### config.mk
export PLATFORM = ihp-sg13g2
export DESIGN_NAME = dmem_arbiter
export DESIGN_NICKNAME = d
export VERILOG_FILES = /design/src/rtl/dmem_arb_pkg.sv /design/src/rtl/dmem_arbiter.sv
export SDC_FILE = /design/constraint.sdc
export NUM_CORES = 1
export LEC_CHECK = 0
export BUFFER_PORTS_ARGS = -buffer_cell sg13g2_buf_2
export CAP_MARGIN = 10
export CELL_PAD_IN_SITES_DETAIL_PLACEMENT = 1
export CELL_PAD_IN_SITES_GLOBAL_PLACEMENT = 2
export CORE_UTILIZATION = 22
export CTS_BUF_LIST = sg13g2_buf_16
export CTS_CLUSTER_DIAMETER = 40
export DETAILED_ROUTE_END_ITERATION = 8
export GPL_ROUTABILITY_DRIVEN = 1
export PLACE_DENSITY = 0.95
export SLEW_MARGIN = 15
export SYNTH_ARGS = -nofsm -noshare
export SYNTH_HDL_FRONTEND = slang
export SYNTH_SLANG_ARGS = --single-unit
### constraint.sdc
create_clock -name clk -period 1.74 [get_ports clk]
set_input_delay 0.087 -clock clk [delete_from_list [all_inputs] [get_ports clk]]
set_output_delay 0.087 -clock clk [all_outputs]
set_load 0.02 [all_outputs]
### src/rtl/dmem_arb_pkg.sv
// Shared types and constants for the data-memory arbiter.
package dmem_arb_pkg;

    // Per-cycle grant decision
    typedef enum logic [1:0] {
        GNT_NONE = 2'd0,
        GNT_CORE = 2'd1,
        GNT_EXT  = 2'd2
    } arb_gnt_e;

    // Width of the external-master starvation counter
    localparam int unsigned ARB_WAIT_W = 4;

endpackage

### src/rtl/dmem_arbiter.sv
// Two-requester arbiter for the single-port data memory: the core's M-stage
// port has priority, and the external master gets a forced grant once it has
// been denied MAX_WAIT consecutive cycles.
module dmem_arbiter
    import dmem_arb_pkg::*;
#(
    parameter int unsigned DW       = 32,
    parameter int unsigned AW       = 32,
    parameter int unsigned MAX_WAIT = 4   // legal range 1..15
) (
    input  logic          clk,
    input  logic          rst,

    // Core memory-stage port
    input  logic          core_req,
    input  logic          core_we,
    input  logic [AW-1:0] core_addr,
    input  logic [DW-1:0] core_wdata,
    output logic [DW-1:0] core_rdata,
    output logic          core_stall,

    // External master port
    input  logic          ext_req,
    input  logic          ext_we,
    input  logic [AW-1:0] ext_addr,
    input  logic [DW-1:0] ext_wdata,
    output logic          ext_gnt,
    output logic          ext_rvalid,
    output logic [DW-1:0] ext_rdata,

    // Data memory port
    output logic          mem_we,
    output logic [AW-1:0] mem_addr,
    output logic [DW-1:0] mem_wdata,
    input  logic [DW-1:0] mem_rdata
);

    localparam logic [ARB_WAIT_W-1:0] MaxWait = ARB_WAIT_W'(MAX_WAIT);

    logic [ARB_WAIT_W-1:0] r_wait_cnt;
    logic [ARB_WAIT_W-1:0] w_wait_cnt_d;
    logic                  r_ext_rvalid;
    logic [DW-1:0]         r_ext_rdata;
    arb_gnt_e              w_gnt;
    logic                  w_ext_gnt;
    logic                  w_ext_rd_gnt;

    // Grant decision; reset forces NONE so nothing reaches memory while rst is low
    always_comb begin
        w_gnt = GNT_NONE;
        if (!rst) begin
            w_gnt = GNT_NONE;
        end else if (ext_req && (!core_req || (r_wait_cnt == MaxWait))) begin
            w_gnt = GNT_EXT;
        end else if (core_req) begin
            w_gnt = GNT_CORE;
        end
    end

    assign w_ext_gnt    = (w_gnt == GNT_EXT);
    assign w_ext_rd_gnt = w_ext_gnt && !ext_we;

    // Memory mux: idle cycles park the address/data on the core port
    always_comb begin
        mem_we    = 1'b0;
        mem_addr  = core_addr;
        mem_wdata = core_wdata;
        unique case (w_gnt)
            GNT_EXT: begin
                mem_we    = ext_we;
                mem_addr  = ext_addr;
                mem_wdata = ext_wdata;
            end
            GNT_CORE: begin
                mem_we    = core_we;
            end
            default: begin
                mem_we    = 1'b0;
            end
        endcase
    end

    // Requester-facing handshake outputs
    always_comb begin
        core_rdata = mem_rdata;
        core_stall = rst && core_req && (w_gnt != GNT_CORE);
        ext_gnt    = w_ext_gnt;
        ext_rvalid = r_ext_rvalid;
        ext_rdata  = r_ext_rdata;
    end

    // Starvation counter next state: counts denied external cycles, saturating
    always_comb begin
        w_wait_cnt_d = r_wait_cnt;
        if (!ext_req || w_ext_gnt) begin
            w_wait_cnt_d = '0;
        end else if (r_wait_cnt >= MaxWait) begin
            w_wait_cnt_d = MaxWait;
        end else begin
            w_wait_cnt_d = r_wait_cnt + 1'b1;
        end
    end

    // Starvation counter register
    always_ff @(posedge clk or negedge rst) begin
        if (!rst) begin
            r_wait_cnt <= '0;
        end else begin
            r_wait_cnt <= w_wait_cnt_d;
        end
    end

    // External read return: capture memory data on the edge ending a read grant
    always_ff @(posedge clk or negedge rst) begin
        if (!rst) begin
            r_ext_rvalid <= 1'b0;
            r_ext_rdata  <= '0;
        end else begin
            r_ext_rvalid <= w_ext_rd_gnt;
            if (w_ext_rd_gnt) begin
                r_ext_rdata <= mem_rdata;
            end
        end
    end

endmodule

==> PnR_summary.wiki, run 1 <==
{| class="wikitable"
! Metric !! Value
|-
| Commonest cells in the netlist || 96 x sg13g2_mux2_1, 36 x sg13g2_dfrbpq_1, 32 x sg13g2_buf_1
|-
| Number of search-and-repair iterations in the first detailed-routing pass || 4
|-
| Synth top area share || between 40% and 50%
|-
| Distinct cell type count of the synthesized netlist || 23
|-
| Kind of capture point of the worst setup path || primary output
|-
| Worst R2R Start || r_wait_cnt[0]
|-
| Number of buffers added to fix hold violations after cts || 0
|-
| Setup repair after global routing missed its margin || false
|-
| Initial Utilization || 22.7%
|-
| Count of cells resized by post-cts repair || 0
|-
| TritonCTS clock tree || done
|-
| Antenna cells || 0
|-
| Total global routing track utilization || 7.51%
|-
| Maximum fanout along the worst path || 8
|-
| Max-fanout violation count || 0
|-
| Maximum clock path buffer count || 2
|-
| Sequential fraction of the synthesis area || 41.0%
|-
| Most used DFF post-synth || sg13g2_dfrbpq_1
|-
| Sinks on Clock Net || 36
|-
| Detailed Route WL || roughly 18000 um
|-
| PD cells || 458 mW/mm^2
|-
| Synthesized net count || 364
|-
| Detailed placer's ending HPWL || 15900 um
|-
| Count of input and output buffers || 297
|-
| Peak Freq || around 640 MHz
|-
| Count of routing violations after the opening detailed-route iteration || 141
|-
| Share of the clock period used by the worst path || 89.6%
|-
| Average wire per standard cell || 36.0 um
|-
| Reg-to-reg setup timing slack || 0.45 ns
|-
| Status || finished, final reports clean
|-
| Routability congestion estimate from global placement || 0.641
|-
| Clock latency on the worst-skew pair || 0.16 ns
|-
| Number of well-tap cells placed || 0
|-
| Buffer cell driving the clock tree root || sg13g2_buf_16
|-
| Die height || roughly 170 um
|-
| Largest vdd supply drop || 0.00892 V
|-
| Number of endpoints with negative hold slack in the final report || 0
|-
| Final critical path time including I/O delays and setup || 1.56 ns
|-
| Area of the placeable core || 0.0189 sq mm
|-
| Number of endpoints failing setup at the final stage || 0
|-
| Reg2Reg Capture Point || ext_rdata[5]
|-
| First-pass GRT wire length || 24700 um
|-
| Ratio of cells with drive above 1 in the final layout || 63.6%
|-
| Via count of the routed design || 2472
|-
| Launch instance of the worst min-delay path || ext_req
|-
| Timing startpoint of the critical path || r_wait_cnt[0]
|-
| Setup TNS || 0 ns
|-
| Actual transition at the worst max-transition pin || 0.238 ns
|-
| Data arrival time of the critical path || 1.47 ns
|-
| End point of the critical path || mem_wdata[19]
|-
| Setup ws final || 0.180 ns
|-
| H-tree level count || 3
|-
| Worst Setup Start Kind || flip-flop
|-
| Worst slack at placement || approximately 0.33 ns
|-
| Number of vias per cell after detailed routing || 5.06
|-
| Number of max-capacitance violations reported || 0
|-
| Slew Limit Headroom || approximately 90%
|-
| Final net count || ~650
|-
| Setup fix buffers added after clock tree synthesis || 0
|-
| Clock transition at the registers of the reported paths || approximately 0.020 ns
|-
| Syn_area_per_cell || 21.7 sq um
|-
| Critical path start-end classification || flip-flop to primary output
|-
| Antenna violations before repair || 0
|-
| Number of instances in the synthesized netlist || 198
|-
| Min-delay worst type || input port to flip-flop
|-
| Post-Route Skew || 0.00435 ns
|-
| Placement Rows || 36
|-
| Top cells by area in the synthesized netlist || sg13g2_dfrbpq_1 41%, sg13g2_mux2_1 40%, sg13g2_buf_1 5.4%
|-
| Fin. max-slew vios || 0
|-
| Mapped cell area || 0.00430 sq mm
|-
| Most common cell in the netlist || sg13g2_mux2_1
|-
| Maximum number of pins on one net before global-route repair || 9
|-
| Data required time of the critical path || 1.65 ns
|-
| Post-route core utilization || 37.2%
|-
| TritonCTS buffer count || 9
|-
| Gr ovfl total || 0
|-
| Antenna violation net count after detailed routing || 0
|-
| Vias in the first global route || 2835
|-
| Register bit total from synthesis || 36
|-
| Warning count from the yosys run || 1
|-
| Leakage Power || 758 nW
|-
| Number of cells traversed by the worst register-to-register path || 6
|-
| Area of the die || just over 0.03 sq mm
|-
| Chip Width || 175 um
|-
| Area grow syn2layout || 63.7%
|-
| Post-route DRC || 0
|-
| Top-level I/O count || 298
|-
| Biggest area consumer among synthesized cells || sg13g2_dfrbpq_1
|-
| Filler Cell Count || 1373
|}
cell usage in the layout, fill, tap and decap left out, types with 2 or more instances in the layout:
cell type          n
sg13g2_a21oi_1     2
sg13g2_buf_1      22
sg13g2_buf_16      9
sg13g2_buf_2     298
sg13g2_dfrbpq_1   36
sg13g2_inv_1       7
sg13g2_mux2_1     96
sg13g2_nand2b_1    3
sg13g2_nor2_1      2
sg13g2_o21ai_1     2
layer usage:
metal | wire length [um] | share of wire (%) | track usage, %
Metal2 | 9970 | 57 | 19.3
Metal3 | 7560 | 43 | 11.6
Metal4 | 90 | 0.51 | 0
Metal5 | 0 | 0 | 0
critical path, cell delays in order, from the launching register on:
cell             delay, ns
sg13g2_dfrbpq_1       0.23
sg13g2_nor2_2         0.08
sg13g2_a21oi_2        0.09
sg13g2_nand2b_2       0.15
sg13g2_buf_1          0.19
sg13g2_buf_1          0.25
sg13g2_mux2_1         0.22
sg13g2_buf_2          0.11
power by group:
group / switching [mW] / internal [mW]
clock network: 0.281 / 0.756
logic: 0.399 / 0.401
registers: 0.0546 / 1.33
flip-flops by register name (all words and copies together) (netlist names):
register and cells:
ext_rdata 32, r_wait_cnt 3, ext_rvalid 1
worst min path at each step:
stage	endpoint	cells after the start
final	r_wait_cnt[2]	3
after global routing	ext_rdata[12]	2
after CTS	r_wait_cnt[2]	3
after detailed placement	r_wait_cnt[2]	3
after global placement	r_wait_cnt[2]	3
after floorplan	r_wait_cnt[2]	1
per-stage QoR:
stage / total power, mW / area (sq um) / hold WS [ns] / instances
after floorplan: 1.80 / 4300 / 0.158 / 198
after global placement: 2.18 / 6610 / 0.271 / 476
after detailed placement: 2.20 / 6610 / 0.273 / 476
after CTS: 3.26 / 7040 / 0.116 / 489
after global routing: 3.34 / 7040 / 0.121 / 489
final: 3.22 / 7040 / 0.126 / 489
final cells by class:
| cell class | count | area, sq um | area share (%) |
|---|---|---|---|
| Inverter | 3 | 16.3 | 0.232 |
| Timing Repair Buffer | 321 | 2890 | 41.0 |
| Clock buffer | 9 | 408 | 5.80 |
| Clock inverter | 4 | 21.8 | 0.309 |
| Multi-Input combinational cell | 116 | 1950 | 27.6 |
| Sequential cell | 36 | 1760 | 25.0 |
logic make-up (layout without fill, tap and decap cells):
family / after synthesis / after routing / synth area share [%]
AOI/OAI and AO/OA: 6 / 6 / 1.48
buffers and inverters: 46 / 337 / 13.8
DFF: 36 / 36 / 41.0
muxes: 96 / 96 / 40.5
and+or+nand+nor: 13 / 13 / 2.95
xor gates and xnor gates: 1 / 1 / 0.337
Note: power is estimated with default switching activity, not from simulation.
==> inputs of run 2 (changes only) <==
Settings changed: RECOVER_POWER from default to 100.
==> run 2 against run 1 <==
Compared with the run above:
- final cell count unchanged
- global-route usage unchanged
- setup slack worse by 0.031 ns
- critical path depth unchanged
- clock-buffer cell count unchanged
- sequential power about the same
- largest cell class unchanged
- register-to-register slack worse by 0.12 ns
- combinational power down 8.0%
- sequential share of layout area up 0.92 points
==> PnR_summary.wiki, run 2 (synthesis results as in run 1) <==
{| class="wikitable"
! Metric !! Value
|-
| Status || finished, final reports clean (unchanged)
|-
| Area grow syn2layout || 57.9% (was 63.7%)
|-
| Share of the clock period used by the worst path || 91.4% (was 89.6%)
|-
| Largest vdd supply drop || 0.00641 V (was 0.00892 V)
|-
| Average wire per standard cell || 35.9 um (was 36.0 um)
|-
| Kind of capture point of the worst setup path || primary output (unchanged)
|-
| Buffer cell driving the clock tree root || sg13g2_buf_16 (unchanged)
|-
| Global routing Metal4 resource utilization || 0% (unchanged)
|-
| Setup fix buffers added after clock tree synthesis || 0 (unchanged)
|-
| Post-route DRC || 0 (unchanged)
|-
| Number of vias per cell after detailed routing || 5.04 (was 5.06)
|-
| Area of the placeable core || 0.0189 sq mm (unchanged)
|-
| Maximum clock path buffer count || 2 (unchanged)
|-
| TritonCTS buffer count || 9 (unchanged)
|-
| Initial Utilization || 22.7% (unchanged)
|-
| Total Power || 3.16 mW (was 3.22 mW)
|-
| Setup repair after global routing missed its margin || false (unchanged)
|-
| Final net count || 653 (unchanged)
|-
| Maximum number of pins on one net before global-route repair || 9 (unchanged)
|-
| Chip Width || 175 um (unchanged)
|-
| Number of buffers added to fix hold violations after cts || 0 (unchanged)
|-
| Count of input and output buffers || 297 (unchanged)
|-
| Number of well-tap cells placed || 0 (unchanged)
|-
| Top-level I/O count || 298 (unchanged)
|-
| Commonest non-fill, non-tap cells in the layout || 170 x sg13g2_buf_2, 151 x sg13g2_buf_1, 96 x sg13g2_mux2_1 (was 298 x sg13g2_buf_2, 96 x sg13g2_mux2_1, 36 x sg13g2_dfrbpq_1)
|-
| Metal3 Track Usage GR || 11.6% (unchanged)
|-
| Reg area || 0.00176 sq mm (unchanged)
|-
| Actual transition at the worst max-transition pin || 0.240 ns (was 0.238 ns)
|-
| Number of endpoints with negative hold slack in the final report || 0 (unchanged)
|-
| H-tree level count || 3 (unchanged)
|-
| Data required time of the critical path || 1.65 ns (about the same)
|-
| Min-delay worst type || input port to flip-flop (unchanged)
|-
| Via count of the routed design || 2465 (was 2472)
|-
| Maximum fanout along the worst path || 8 (unchanged)
|-
| Metal2 routing resource usage after global routing || 19.3% (unchanged)
|-
| Count of cells resized by post-cts repair || 0 (unchanged)
|-
| Clock transition at the registers of the reported paths || 0.02 ns (about the same)
|-
| Total global routing track utilization || 7.51% (unchanged)
|-
| Placement Rows || 36 (unchanged)
|-
| Critical path start-end classification || flip-flop to primary output (unchanged)
|-
| Clock latency on the worst-skew pair || 0.16 ns (about the same)
|-
| Area of the die || 0.0306 sq mm (unchanged)
|-
| Fin. max-slew vios || 0 (unchanged)
|-
| Count of routing violations after the opening detailed-route iteration || 115 (was 141)
|-
| Filler Cell Count || 1424 (was 1373)
|-
| Detailed Route WL || 17500 um (was 17600 um)
|-
| Slew Limit Headroom || 90.4% (was 90.5%)
|-
| Die height || 175 um (unchanged)
|-
| Setup TNS || 0 ns (unchanged)
|-
| Sinks on Clock Net || 36 (unchanged)
|-
| Final critical path time including I/O delays and setup || 1.59 ns (was 1.56 ns)
|-
| Antenna violation net count after detailed routing || 0 (unchanged)
|-
| Reg-to-reg setup timing slack || 0.33 ns (was 0.45 ns)
|-
| Number of search-and-repair iterations in the first detailed-routing pass || 4 (unchanged)
|-
| Antenna cells || 0 (unchanged)
|-
| Flip-flop count of the largest register after layout || 32 (unchanged)
|-
| Worst Setup Start Kind || flip-flop (unchanged)
|-
| Most utilized layer in the global route result || Metal2 (unchanged)
|-
| Gr ovfl total || 0 (unchanged)
|-
| Data arrival time of the critical path || 1.50 ns (was 1.47 ns)
|-
| Area of the multi-input gates || 0.00195 sq mm (unchanged)
|-
| Leakage Power || 761 nW (was 758 nW)
|-
| Number of max-capacitance violations reported || 0 (unchanged)
|-
| Vias in the first global route || 2835 (unchanged)
|-
| TritonCTS clock tree || done (unchanged)
|-
| Max-fanout violation count || 0 (unchanged)
|-
| Antenna violations before repair || 0 (unchanged)
|-
| Ratio of cells with drive above 1 in the final layout || 37.2% (was 63.6%)
|-
| PD cells || 465 mW/mm^2 (was 458 mW/mm^2)
|-
| Post-Route Skew || 0.00518 ns (was 0.00435 ns)
|-
| Number of endpoints failing setup at the final stage || 0 (unchanged)
|-
| First-pass GRT wire length || 24700 um (unchanged)
|-
| Peak Freq || 629 MHz (was 641 MHz)
|-
| Detailed placer's ending HPWL || 15900 um (unchanged)
|-
| Most common cell after layout, fill and taps aside || sg13g2_buf_2 (unchanged)
|-
| Routability congestion estimate from global placement || 0.641 (unchanged)
|}
-- run 2: cell count changes in the layout (fill, tap and decap cells not counted) --
cell | before | now
sg13g2_buf_1 | 22 | 151
sg13g2_buf_8 | 1 | 0
sg13g2_buf_2 | 298 | 170
-- run 2: critical path: stages, from the launching register on --
cell and delay (ns):
sg13g2_dfrbpq_1 0.23, sg13g2_nor2_2 0.08, sg13g2_a21oi_2 0.09, sg13g2_nand2b_2 0.15, sg13g2_buf_1 0.20, sg13g2_buf_1 0.25
sg13g2_mux2_1 0.21, sg13g2_buf_1 0.13
-- run 2: worst paths after layout --
kind,startpoint,cells past startpoint,end
max in group asynchronous,rst,4,ext_rdata[30]
hold reg to reg,ext_rdata[15],1,ext_rdata[15]
setup reg to reg,r_wait_cnt[0],6,ext_rdata[5]
min in group asynchronous,rst,2,r_wait_cnt[2]
setup / recovery,r_wait_cnt[0],7,mem_addr[26]
hold / removal,ext_req,3,r_wait_cnt[2]
-- run 2: metrics by stage --
stage          std cells  worst slack [ns]  instance area, sq um  hold slack [ns]  utilization (%)
3_3_place_gp         476             0.367                  6610            0.271             34.9
3_5_place_dp         476             0.330                  6610            0.273             34.9
4_1_cts              489             0.139                  7040            0.116             37.2
2_1_floorplan        198             0.785                  4300            0.158                -
5_1_grt              489            0.0186                  6790            0.120             35.9
6_report             489             0.149                  6790            0.128             35.9
-- run 2: metal layers --
metal   share of wire, %  routed length [um]
Metal5                 0                   0
Metal3                43                7560
Metal2                57                9930
Metal4              0.28                  49
-- run 2: area by class of cell --
type	count	share of cell area [%]
Timing Repair Buffer	321	38.8
Sequential cell	36	26.0
Inverter	3	0.240
Clock buffer	9	6.01
Multi-Input combinational cell	116	28.7
Clock inverter	4	0.320
-- run 2: power breakdown --
group	switching, mW	internal [mW]
logic	0.397	0.340
registers	0.0520	1.33
clock network	0.279	0.756
total	0.728	2.43
==> inputs of run 3 (changes only) <==
Settings changed: ABC_AREA from default to 1, CORE_UTILIZATION 22 to 21, GPL_ROUTABILITY_DRIVEN 1 to default, PLACE_DENSITY 0.95 to 0.93.
==> run 3 against run 2 <==
Compared with the run above:
- first-iteration DRC count increased by 41%
- clock skew is 0.0014 ns lower
- synthesized area rose by 18%
- sequential power about the same
- critical path type unchanged
- critical path depth increased by 3
- power decreased by 1.1%
- worst hold slack got worse by 0.019 ns
- design area increased by 11%
- setup slack improved by 0.075 ns
- clock-buffer cell count stayed put
- flip-flop and latch count unchanged
- maximum frequency grew 5.0%
==> PnR_summary.wiki, run 3 <==
{| class="wikitable"
! Metric !! Value
|-
| Distinct cell type count of the synthesized netlist || 18 (was 23)
|-
| Warning count from the yosys run || 1 (unchanged)
|-
| Top cells by area in the synthesized netlist || sg13g2_dfrbpq_1 35%, sg13g2_nand2_1 16%, sg13g2_o21ai_1 12% (was sg13g2_dfrbpq_1 41%, sg13g2_mux2_1 40%, sg13g2_buf_1 5.4%)
|-
| Via count of the routed design || 3456 (was 2465)
|-
| Syn_area_per_cell || 12.4 sq um (was 21.7 sq um)
|-
| Register bit total from synthesis || 36 (unchanged)
|-
| TritonCTS buffer count || 9 (unchanged)
|-
| Average wire per standard cell || 26.9 um (was 35.9 um)
|-
| Max-fanout violation count || 0 (unchanged)
|-
| TritonCTS clock tree || done (unchanged)
|-
| Synthesized net count || 575 (was 364)
|-
| Kind of capture point of the worst setup path || primary output (unchanged)
|-
| Largest vdd supply drop || 0.00795 V (was 0.00641 V)
|-
| Clock latency on the worst-skew pair || 0.16 ns (about the same)
|-
| Combinational group share of total power || 23.2% (was 23.3%)
|-
| Antenna cells || 0 (unchanged)
|-
| Family with the most delay on the worst path || buffers and inverters (unchanged)
|-
| Maximum fanout along the worst path || 8 (unchanged)
|-
| Flip-flop count of the largest register after layout || 32 (unchanged)
|-
| Gr ovfl total || 0 (unchanged)
|-
| Clock network fraction of total power || 33.4% (was 32.8%)
|-
| Number of max-capacitance violations reported || 0 (unchanged)
|-
| Number of well-tap cells placed || 0 (unchanged)
|-
| Mapped cell area || 0.00506 sq mm (was 0.00430 sq mm)
|-
| Part of the total power dissipated in sequential elements || 43.4% (was 43.8%)
|-
| Reg-to-reg setup timing slack || 0.48 ns (was 0.33 ns)
|-
| Number of cells traversed by the worst register-to-register path || 7 (was 6)
|-
| First-pass GRT wire length || 27200 um (was 24700 um)
|-
| Hold Path End || ext_rdata[20] (was r_wait_cnt[2])
|-
| Antenna violations before repair || 0 (unchanged)
|-
| Post-Route Skew || 0.00382 ns (was 0.00518 ns)
|-
| Cell-internal power || 2.35 mW (was 2.43 mW)
|-
| Clock transition at the registers of the reported paths || 0.02 ns (about the same)
|-
| Critical path start-end classification || flip-flop to primary output (unchanged)
|-
| Final net count || 874 (was 653)
|-
| Count of input and output buffers || 297 (unchanged)
|-
| Count of cells resized by post-cts repair || 0 (unchanged)
|-
| Min-delay worst type || input port to flip-flop (unchanged)
|-
| Worst Setup Start Kind || flip-flop (unchanged)
|-
| Detailed Route WL || 19100 um (was 17500 um)
|-
| Count of routing violations after the opening detailed-route iteration || 162 (was 115)
|-
| Cell area reported after detailed placement || 0.00733 sq mm (was 0.00661 sq mm)
|-
| Area of the die || 0.0362 sq mm (was 0.0306 sq mm)
|-
| Leakage Power || 954 nW (was 761 nW)
|-
| Instance count on the critical path || 10 (was 7)
|-
| Status || finished, final reports clean (unchanged)
|-
| Placement Rows || 40 (was 36)
|-
| Area of the placeable core || 0.0234 sq mm (was 0.0189 sq mm)
|-
| Setup TNS || 0 ns (unchanged)
|-
| Area grow syn2layout || 48.6% (was 57.9%)
|-
| Number of endpoints failing setup at the final stage || 0 (unchanged)
|-
| H-tree level count || 3 (unchanged)
|-
| Sinks on Clock Net || 36 (unchanged)
|-
| Number of buffers added to fix hold violations after cts || 0 (unchanged)
|-
| Setup repair after global routing missed its margin || false (unchanged)
|-
| Finished Cell Area || 0.00753 sq mm (was 0.00679 sq mm)
|-
| Reg2Reg Capture Point || ext_rdata[2] (was ext_rdata[5])
|-
| Filler Cell Count || 1906 (was 1424)
|-
| Sequential fraction of the synthesis area || 34.8% (was 41.0%)
|-
| Top-level I/O count || 298 (unchanged)
|-
| Most common cell in the netlist || sg13g2_nand2_1 (was sg13g2_mux2_1)
|-
| Vias in the first global route || 3676 (was 2835)
|-
| Initial Utilization || 21.7% (was 22.7%)
|-
| Routability congestion estimate from global placement || 0.568 (was 0.641)
|-
| Max incr delay on CP || 0.20 ns (was 0.25 ns)
|-
| Number of instances in the synthesized netlist || 409 (was 198)
|-
| Critical path buffer and inverter count || 3 (unchanged)
|-
| Setup fix buffers added after clock tree synthesis || 0 (unchanged)
|-
| Final critical path time including I/O delays and setup || 1.52 ns (was 1.59 ns)
|-
| Actual transition at the worst max-transition pin || 0.417 ns (was 0.240 ns)
|-
| Detailed placer's ending HPWL || 17400 um (was 15900 um)
|-
| Inst Count DP || 697 (was 476)
|-
| Most frequent cell on the critical path || sg13g2_nand2_2 (was sg13g2_buf_1)
|-
| Number of endpoints with negative hold slack in the final report || 0 (unchanged)
|-
| Chip Width || 190 um (was 175 um)
|-
| Data arrival time of the critical path || 1.43 ns (was 1.50 ns)
|-
| Switching power || 775 uW (was 728 uW)
|-
| Antenna violation net count after detailed routing || 0 (unchanged)
|-
| Peak Freq || 660 MHz (was 629 MHz)
|-
| Ratio of cells with drive above 1 in the final layout || 29.3% (was 37.2%)
|-
| Most used DFF post-synth || sg13g2_dfrbpq_1 (unchanged)
|-
| Number of search-and-repair iterations in the first detailed-routing pass || 4 (unchanged)
|-
| Maximum clock path buffer count || 2 (unchanged)
|-
| Launch instance of the worst min-delay path || mem_rdata[20] (was ext_req)
|-
| Number of vias per cell after detailed routing || 4.87 (was 5.04)
|-
| Slew Limit Headroom || 83.4% (was 90.4%)
|-
| Post-route DRC || 0 (unchanged)
|-
| Final cell count without fillers || 710 (was 489)
|-
| Share of the clock period used by the worst path || 87.1% (was 91.4%)
|-
| Commonest non-fill, non-tap cells in the layout || 175 x sg13g2_buf_1, 173 x sg13g2_buf_2, 112 x sg13g2_nand2_1 (was 170 x sg13g2_buf_2, 151 x sg13g2_buf_1, 96 x sg13g2_mux2_1)
|-
| Synth top area share || 34.8% (was 41.0%)
|-
| Cells along the critical path || nor2_2 -> nand2_2 -> nand2_2 -> nand2_2 -> nor2b_2 -> buf_1 -> buf_1 -> nand2_1 -> o21ai_1 -> buf_2 (was nor2_2 -> a21oi_2 -> nand2b_2 -> buf_1 -> buf_1 -> mux2_1 -> buf_1)
|-
| Data required time of the critical path || 1.65 ns (about the same)
|-
| Sw Ratio || 24.8% (was 23.1%)
|-
| Number of instances on the worst hold path || 3 (unchanged)
|-
| Buffer cell driving the clock tree root || sg13g2_buf_16 (unchanged)
|-
| Total global routing track utilization || 6.76% (was 7.51%)
|-
| Critical-path top delay cell || sg13g2_buf_1 (unchanged)
|-
| Die height || 190 um (was 175 um)
|-
| PD cells || 415 mW/mm^2 (was 465 mW/mm^2)
|-
| Fin. max-slew vios || 0 (unchanged)
|-
| Commonest cells in the netlist || 112 x sg13g2_nand2_1, 70 x sg13g2_inv_1, 65 x sg13g2_o21ai_1 (was 96 x sg13g2_mux2_1, 36 x sg13g2_dfrbpq_1, 32 x sg13g2_buf_1)
|-
| Maximum number of pins on one net before global-route repair || 9 (unchanged)
|-
| Most common cell after layout, fill and taps aside || sg13g2_buf_1 (was sg13g2_buf_2)
|-
| Biggest area consumer among synthesized cells || sg13g2_dfrbpq_1 (unchanged)
|-
| Worst R2R Start || r_wait_cnt[0] (unchanged)
|}
[run 3: per-stage QoR]
step                hold slack (ns)  setup slack, ns  utilization (%)  power [mW]
CTS                          0.0944            0.161             33.2        3.22
detailed placement            0.271            0.340             31.4        2.16
global placement              0.271            0.391             31.4        2.14
finish                        0.109            0.224             32.2        3.12
floorplan                     0.184            0.808                -        1.77
global route                 0.0955           0.0140             32.2        3.25
[run 3: power groups by stage]
| stage | sequential [mW] | clock [mW] | combinational [mW] |
|---|---|---|---|
| floorplan | 1.44 | 0 | 0.325 |
| global placement | 1.36 | 0 | 0.782 |
| detailed placement | 1.37 | 0 | 0.792 |
| CTS | 1.36 | 1.06 | 0.795 |
| global route | 1.37 | 1.09 | 0.792 |
| finish | 1.36 | 1.04 | 0.725 |
[run 3: layout make-up]
cell class	instances	area (sq um)	share of cell area, %
clock buffers	9	408	5.42
repair buffers	349	2850	37.9
inverters	70	381	5.06
multi-input cells	242	2100	27.9
clock inverters	4	21.8	0.289
flip-flops and latches	36	1760	23.4
[run 3: tightest hold or removal path, cell delays in order]
cell and delay [ns]:
sg13g2_buf_2 0.06, sg13g2_nand4_1 0.04, sg13g2_nand2_1 0.04
[run 3: worst max-delay path by stage]
stage / start / to / slack [ns]
4_1_cts: r_wait_cnt[0] / mem_wdata[3] / 0.16
3_3_place_gp: r_wait_cnt[0] / mem_wdata[6] / 0.39
3_5_place_dp: r_wait_cnt[0] / mem_wdata[3] / 0.34
2_1_floorplan: r_wait_cnt[0] / mem_addr[22] / 0.81
5_1_grt: r_wait_cnt[0] / mem_wdata[6] / 0.01
6_report: r_wait_cnt[0] / mem_wdata[2] / 0.22
[run 3: per-layer routing]
| metal | part of all wire [%] | track usage (%) | routed length, um | vias up |
|---|---|---|---|---|
| Metal1 | - | - | - | 1872 |
| Metal2 | 53 | 16.9 | 10100 | 1542 |
| Metal3 | 46 | 10.8 | 8730 | 42 |
| Metal4 | 1.2 | 0 | 235 | 0 |
| Metal5 | 0 | 0 | 0 | - |
[run 3: cells by family after synthesis]
| kind of cell | share of synthesized area (%) |
|---|---|
| simple gates | 29.3 |
| flops | 34.8 |
| buf+inv | 23.6 |
| compound gates | 12.2 |
